## src/rtl/shift_latch_reg.sv

```systemverilog
`default_nettype none
// ============================================================================
// Module   : shift_latch_reg
// Brief    : Serial-in / parallel-out shift register with storage latch,
//            selectable bit order, cascadable stages, frame bit counter,
//            frame-done pulse and optional automatic latch at end of frame.
// Revision : 1.0 - initial release
// ============================================================================
module shift_latch_reg #(
    parameter int WIDTH      = 8,
    parameter int STAGES     = 1,
    parameter int LSB_FIRST  = 0,
    parameter int AUTO_LATCH = 0
) (
    input  logic                                  clk,
    input  logic                                  rst_n,
    input  logic                                  ser,
    input  logic                                  shift_en,
    input  logic                                  latch,
    input  logic                                  sclr,
    input  logic                                  oe_n,
    output logic [WIDTH*STAGES-1:0]               q,
    output logic                                  ser_out,
    output logic [$clog2(WIDTH*STAGES+1)-1:0]     bit_cnt,
    output logic                                  frame_done
);

    localparam int N  = WIDTH * STAGES;
    localparam int CW = $clog2(N + 1);

    localparam logic [CW-1:0] C_LAST = CW'(N - 1);
    localparam logic [CW-1:0] C_ONE  = CW'(1);

    logic [N-1:0]  r_sr;
    logic [N-1:0]  r_st;
    logic [CW-1:0] r_bit_cnt;
    logic          r_frame_done;

    logic [N-1:0]  w_sr_next;
    logic          w_shift;
    logic          w_wrap;

    // Direction of travel through the register is fixed at elaboration time.
    generate
        if (LSB_FIRST != 0) begin : g_lsb_first
            assign w_sr_next = {ser, r_sr[N-1:1]};
            assign ser_out   = r_sr[0];
        end else begin : g_msb_first
            assign w_sr_next = {r_sr[N-2:0], ser};
            assign ser_out   = r_sr[N-1];
        end
    endgenerate

    // Clear beats shift, so a cleared cycle never counts as a shift.
    assign w_shift = shift_en & ~sclr;
    assign w_wrap  = w_shift & (r_bit_cnt == C_LAST);

    // Shift register: synchronous clear has priority over shifting.
    always_ff @(posedge clk or negedge rst_n) begin
        if (!rst_n) begin
            r_sr <= '0;
        end else if (sclr) begin
            r_sr <= '0;
        end else if (shift_en) begin
            r_sr <= w_sr_next;
        end
    end

    // Frame bit counter wraps modulo N; the wrap raises a one-cycle done pulse.
    always_ff @(posedge clk or negedge rst_n) begin
        if (!rst_n) begin
            r_bit_cnt    <= '0;
            r_frame_done <= 1'b0;
        end else begin
            r_frame_done <= w_wrap;
            if (sclr) begin
                r_bit_cnt <= '0;
            end else if (shift_en) begin
                r_bit_cnt <= w_wrap ? '0 : (r_bit_cnt + C_ONE);
            end
        end
    end

    // Storage register: auto latch captures the completed frame (post-shift)
    // and overrides a manual latch, which captures the pre-edge contents.
    always_ff @(posedge clk or negedge rst_n) begin
        if (!rst_n) begin
            r_st <= '0;
        end else if ((AUTO_LATCH != 0) && w_wrap) begin
            r_st <= w_sr_next;
        end else if (latch) begin
            r_st <= r_sr;
        end
    end

    assign q          = oe_n ? '0 : r_st;
    assign bit_cnt    = r_bit_cnt;
    assign frame_done = r_frame_done;

endmodule
`default_nettype wire
```

## config.mk

```make
export PLATFORM = ihp-sg13g2
export DESIGN_NAME = shift_latch_reg
export DESIGN_NICKNAME = d
export VERILOG_FILES = /design/src/rtl/shift_latch_reg.sv
export SDC_FILE = /design/constraint.sdc
export NUM_CORES = 1
export LEC_CHECK = 0
export ABC_CLOCK_PERIOD_IN_PS = 800
export BUFFER_PORTS_ARGS = -buffer_cell sg13g2_buf_4
export CORE_UTILIZATION = 30
export CTS_BUF_LIST = sg13g2_buf_16
export CTS_CLUSTER_SIZE = 7
export DETAILED_ROUTE_END_ITERATION = 10
export GPL_TIMING_DRIVEN = 0
export PLACE_DENSITY = 0.54
export SLEW_MARGIN = 20
export SYNTH_ARGS = -nofsm -noshare
export SYNTH_HDL_FRONTEND = slang
export SYNTH_SLANG_ARGS = --single-unit
```

## constraint.sdc

```tcl
create_clock -name clk -period 0.8 [get_ports clk]
set_input_delay 0.08 -clock clk [delete_from_list [all_inputs] [get_ports clk]]
set_output_delay 0.08 -clock clk [all_outputs]
set_load 0.1 [all_outputs]
```

==> results of run 1 <==
-- metrics by stage --
stage | instances | area (sq um)
global placement | 95 | 1920
finish | 109 | 2200
CTS | 109 | 2200
global route | 109 | 2200
floorplan | 77 | 1650
detailed placement | 101 | 1960
-- synthesized netlist by cell type (all sizes together) --
cell	n
and2	1
mux2	8
nor2	3
a21oi	8
nand4	1
xor2	2
nand2b	8
dfrbpq	21
xnor2	1
buf	4
nand2	9
nor2b	9
nand3	1
nor3	1
-- worst max-delay path, stage by stage (launching register included) --
cell and delay [ns]:
dfrbpq_1 0.18, nor2b_2 0.11, buf_4 0.17
-- cells in the final DEF (no fill, tap or decap) --
cell type	synthesis	final
nor2_1	3	3
inv_1	0	3
xnor2_1	1	1
nor3_1	1	1
xor2_1	2	2
buf_2	2	2
buf_16	0	5
mux2_1	8	8
buf_4	0	18
nor2b_1	9	1
dfrbpq_2	0	4
nand4_1	1	1
buf_1	1	7
and2_1	1	1
nand3_1	1	1
dfrbpq_1	21	17
nand2_1	9	9
a21oi_1	8	8
nand2b_1	8	8
buf_8	1	1
nor2b_2	0	8
-- layout make-up --
type / instances / area, sq um
fillers: 317 / 3040
flip-flops and latches: 21 / 1040
repair buffers: 24 / 305
clock buffers: 5 / 227
plain buffers: 4 / 49.0
multi-input cells: 52 / 570
clock inverters: 3 / 16.3
-- state kept, by name (all words and copies together) (netlist names) --
signal,cells
bit_cnt,4
frame_done,1
r_sr,8
r_st,8
-- where the power goes --
part / switching [W] / internal, W
Combinational: 0.0000972 / 0.0000656
Sequential: 0.0000131 / 0.00145
Clock: 0.000321 / 0.000920
Total: 0.000431 / 0.00244
-- cells by family (layout without fill, tap and decap cells) --
family / count (synthesis) / count (layout)
AO/OA/AOI/OAI: 8 / 8
XOR/XNOR: 3 / 3
buffers and inverters: 4 / 36
flip-flops: 21 / 21
multiplexers: 8 / 8
AND/OR/NAND/NOR: 33 / 33
-- routing by layer --
metal | global-route usage, % | up-vias | wire length [um]
Metal1 | - | 332 | -
Metal3 | 6.23 | 0 | 1380
Metal5 | 0 | - | 0
Metal4 | 0 | 0 | 0
Metal2 | 7.20 | 259 | 1180
-- path summary, 6_finish.rpt --
kind,from,endpoint,slack (ns),cells after the start
min,sclr,r_sr[0],0.09,2
max reg2reg,bit_cnt[0],frame_done,0.20,2
min in group asynchronous,rst_n,r_sr[0],0.32,2
max,r_st[2],q[2],0.13,2
min reg2reg,bit_cnt[3],frame_done,0.26,1
max in group asynchronous,rst_n,bit_cnt[2],0.17,3
==> results.toml, run 1 <==
[timing]
timing.hold.ws_ns = 0.0930
drv_fanout = 0
worst_pin_slew_ns = 0.241
fmax_mhz = 1500
maxSlewHeadroom_pct = 90.4
finalCritPeriodShare_pct = 83.3
final_max_slew_viol_count = 0
setup_ws_ns = 0.133
timing.final.crit_period_ns = 0.667
setup_viol = 0
grt_setup_unrepaired = "no"
finClkSkew_ns = 0.00133
tns_ns = 0
hold_viol_final = 0

[yosys]
synth.top_cell.area_share_pct = 63.6
synthTopCellsByArea = "dfrbpq_1, mux2_1, nor2b_1, a21oi_1, nand2b_1"
synth_compound_area_share_pct = 4.48
seq_area_frac_synth_pct = 63.6
ys_ff_latch = 21
synthesis.area_sq_mm = 0.00162
synth_cell_types = 16
syn-instance-count = 77
yosys.area_share.simple_pct = 17.3
synth_area_per_cell_sq_um = 21.0
synth_comb_area_leader = "simple AND/OR/NAND/NOR gates"
synth-xor-area-share_pct = 2.69
synth.net_count = 84
ys_warn_count = 1
synth_top_area_cell = "dfrbpq_1"
yosys-mux-area-fraction_pct = 8.97

[drt]
drc_errors = 0
final_antenna_net_count = 0
drt-initial-drc-count = 26
drt_pre_antenna_iters = 2
wl_per_cell_um = 23.5
routed_wirelength_um = 2560
viasPerCell = 5.42
num_vias = 591

[finish]
post_route_cells_drive_above_1_share_pct = 34.9
layout.nets = 115
syn_to_final_growth_pct = 36.1
num_antenna_cells = 0
finish.utilization_pct = 42.0

[run]
cap_violations = 0

[die]
core_area_sq_mm = 0.00524
start_util_pct = 30.9
dieArea_sq_mm = 0.0118
tapCellCount = 0
die_y_um = 108
fp-row-count = 19
ioPinCount = 21
die_w_um = 108

[grt]
grt_overflow_total = 0
grtUsageTotal_pct = 3.34
grt_max_degree = 9
grt_pass1_wl_um = 4160
antenna_found_initial = 0
grt_pass1_vias = 684

[clock_tree]
cts_buffer_depth = 2
path_clk_slew_ns = 0.02
cts_buffers = 5
cts_htree_levels = 2
cts_root_buffer = "buf_16"
postCtsHoldBufs = 0
post-cts-setup-buffers = 0
post_cts_resized = 0
cts.sink_count = 21
cts_tree = "built"
clk_latency_ns = 0.13

[pwr]
p_per_area_mw_per_mm2 = 1300
finalPower_w = 0.00287
ir_worst_vdd_uv = 11900
power.leakage_nw = 207

[placed_design]
port_buffers = 18
gp_congestion = 0.485
dp_hpwl_um = 1990
preCtsSetupSlack_ns = 0.0126

[min_path]
hp-class = "in -> reg"

[critical_path]
crit_arrival_ns = 0.59
required_ns = 0.72
crit_type = "reg -> out"
crit_path_start_kind = "flip-flop"
crit_fanout = 2
crit_path_end_kind = "primary output"

[status]
status = "completed"
Power figures use the tool's default switching activity.
==> inputs of run 2 (changes only) <==
- ABC_AREA: default -> 1
==> run 2 against run 1 <==
Final cell count up 17%; first-iteration DRC count fell by 15%; synthesized cell count rose by 23%; global-route usage barely moved.
==> results.toml, run 2 <==
[yosys]
synth_area_per_cell_sq_um = 17.0
seq_area_frac_synth_pct = 63.6
synthFlopType = "dfrbpq_1"
synth_most_common_cell = "dfrbpq_1"
synth_common_cells = "dfrbpq_1, inv_1, nand2_1, o21ai_1, nor2_1"
syn-instance-count = 95
synth_cell_types = 15
synth.top_cell.area_share_pct = 63.6
synthesis.area_sq_mm = 0.00162
ys_ff_latch = 21
synth.net_count = 102
synthTopCellsByArea = "dfrbpq_1, o21ai_1, nand2_1, inv_1, nor2_1"
ys_warn_count = 1
synth_top_area_cell = "dfrbpq_1"

[pwr]
ir_worst_vdd_uv = 5820
p_clk_share_pct = 43.8
switching_power_w = 0.000434
finalPower_w = 0.00285
intPower_w = 0.00242
power.leakage_nw = 206
seq_power_share_pct = 51.2
combPwrFrac_pct = 5.0
p_per_area_mw_per_mm2 = 1290
swShare_pct = 15.2

[grt]
grt_pass1_wl_um = 4060
grtUsageTotal_pct = 3.33
antenna_found_initial = 0
grt_pass1_vias = 687
grt_max_degree = 9
grt_overflow_total = 0

[drt]
num_vias = 641
drt-initial-drc-count = 22
drt_pre_antenna_iters = 3
wl_per_cell_um = 20.1
final_antenna_net_count = 0
viasPerCell = 5.05
drc_errors = 0
routed_wirelength_um = 2560

[finish]
syn_to_final_growth_pct = 36.9
mostFrequentLayoutCells = "buf_4, inv_1, dfrbpq_1, nand2_1, o21ai_1"
multi_input_comb_area_sq_um = 501
post_route_cells_drive_above_1_share_pct = 35.4
seq_area_sq_mm = 0.00103
fillCellCount = 323
layout.nets = 133
num_antenna_cells = 0
layout_commonest_cell = "buf_4"

[critical_path]
crit_fanout = 2
crit_arrival_ns = 0.57
crit_path_end_kind = "primary output"
critPathMaxStageDelay_ns = 0.17
required_ns = 0.72
crit_path_start_kind = "flip-flop"
crit_chain = "inv_1, nor2_2, buf_4"
slowest_stage = "buf_4"
cpLargestDelayFamily = "buffers and inverters"
crit_buf_inv = 2
crit_type = "reg -> out"

[timing]
timing.final.crit_period_ns = 0.649
hold_viol_final = 0
fmax_mhz = 1540
tns_ns = 0
final_max_slew_viol_count = 0
grt_setup_unrepaired = "no"
finalCritPeriodShare_pct = 81.1
finClkSkew_ns = 0.000719
setup_viol = 0
worst_pin_slew_ns = 0.241
maxSlewHeadroom_pct = 90.4
drv_fanout = 0
setup_ws_ns = 0.151

[die]
core_area_sq_mm = 0.00524
die_y_um = 108
die_w_um = 108
fp-row-count = 19
ioPinCount = 21
dieArea_sq_mm = 0.0118
tapCellCount = 0
start_util_pct = 30.9

[clock_tree]
post-cts-setup-buffers = 0
cts_tree = "built"
cts_buffers = 5
path_clk_slew_ns = 0.02
cts_buffer_depth = 2
postCtsHoldBufs = 0
cts_htree_levels = 2
post_cts_resized = 0
cts.sink_count = 21
cts_root_buffer = "buf_16"
clk_latency_ns = 0.13

[placed_design]
dp_hpwl_um = 2010
port_buffers = 20
gp_congestion = 0.504
preCtsSetupSlack_ns = 0.120

[status]
status = "completed"

[min_path]
hp-class = "in -> reg"

[run]
cap_violations = 0
[run 2: logic make-up (layout without fill, tap and decap cells)]
logic type,count (synthesis),after routing,synth area share [%]
flops,21,21,63.6
buf+inv,19,51,7.29
simple gates,39,39,20.2
compound gates,16,16,8.97
[run 2: power by group through the flow]
stage | registers, W | clock network [W] | logic, W
after global routing | 0.00146 | 0.00131 | 0.000153
after floorplan | 0.00150 | 0 | 0.0000488
after CTS | 0.00146 | 0.00127 | 0.000144
after detailed placement | 0.00147 | 0 | 0.000144
final | 0.00146 | 0.00125 | 0.000142
after global placement | 0.00147 | 0 | 0.000138
[run 2: worst reg2reg max path, stage by stage, from the launching register on]
cell,delay [ns]
dfrbpq_2,0.20
nand2_2,0.06
nor2b_2,0.08
nand2_2,0.07
nor3_2,0.07
[run 2: final timing paths]
kind	cells past startpoint	endpoint	start	slack [ns]
max reg2reg	4	frame_done	bit_cnt[0]	0.20
max	3	q[5]	r_st[5]	0.15
min in group asynchronous	2	r_sr[7]	rst_n	0.30
min	2	frame_done	sclr	0.11
min reg2reg	1	frame_done	bit_cnt[3]	0.28
max in group asynchronous	2	r_sr[1]	rst_n	0.38
[run 2: area by class of cell]
cell class	instances	share of cell area [%]
Multi-Input combinational cell	55	22.6
Inverter	18	4.67
Clock inverter	3	0.737
Clock buffer	5	10.2
Buffer	1	0.655
Sequential cell	21	46.7
Timing Repair Buffer	24	14.4
[run 2: routing by layer]
metal	global-route usage (%)	vias to the layer above	part of all wire [%]	routed length [um]
Metal5	0	-	0	0
Metal4	0	0	0.51	13
Metal3	5.81	2	52	1330
Metal2	7.72	265	48	1220
Metal1	-	374	-	-
[run 2: through the flow]
stage | util [%] | area [sq um] | cells | hold WS (ns)
6_report | 42.3 | 2220 | 127 | 0.114
5_1_grt | 42.3 | 2220 | 127 | 0.112
4_1_cts | 42.3 | 2220 | 127 | 0.109
3_5_place_dp | 37.6 | 1970 | 119 | 0.251
3_3_place_gp | 37.1 | 1940 | 115 | 0.248
2_1_floorplan | - | 1650 | 95 | 0.136
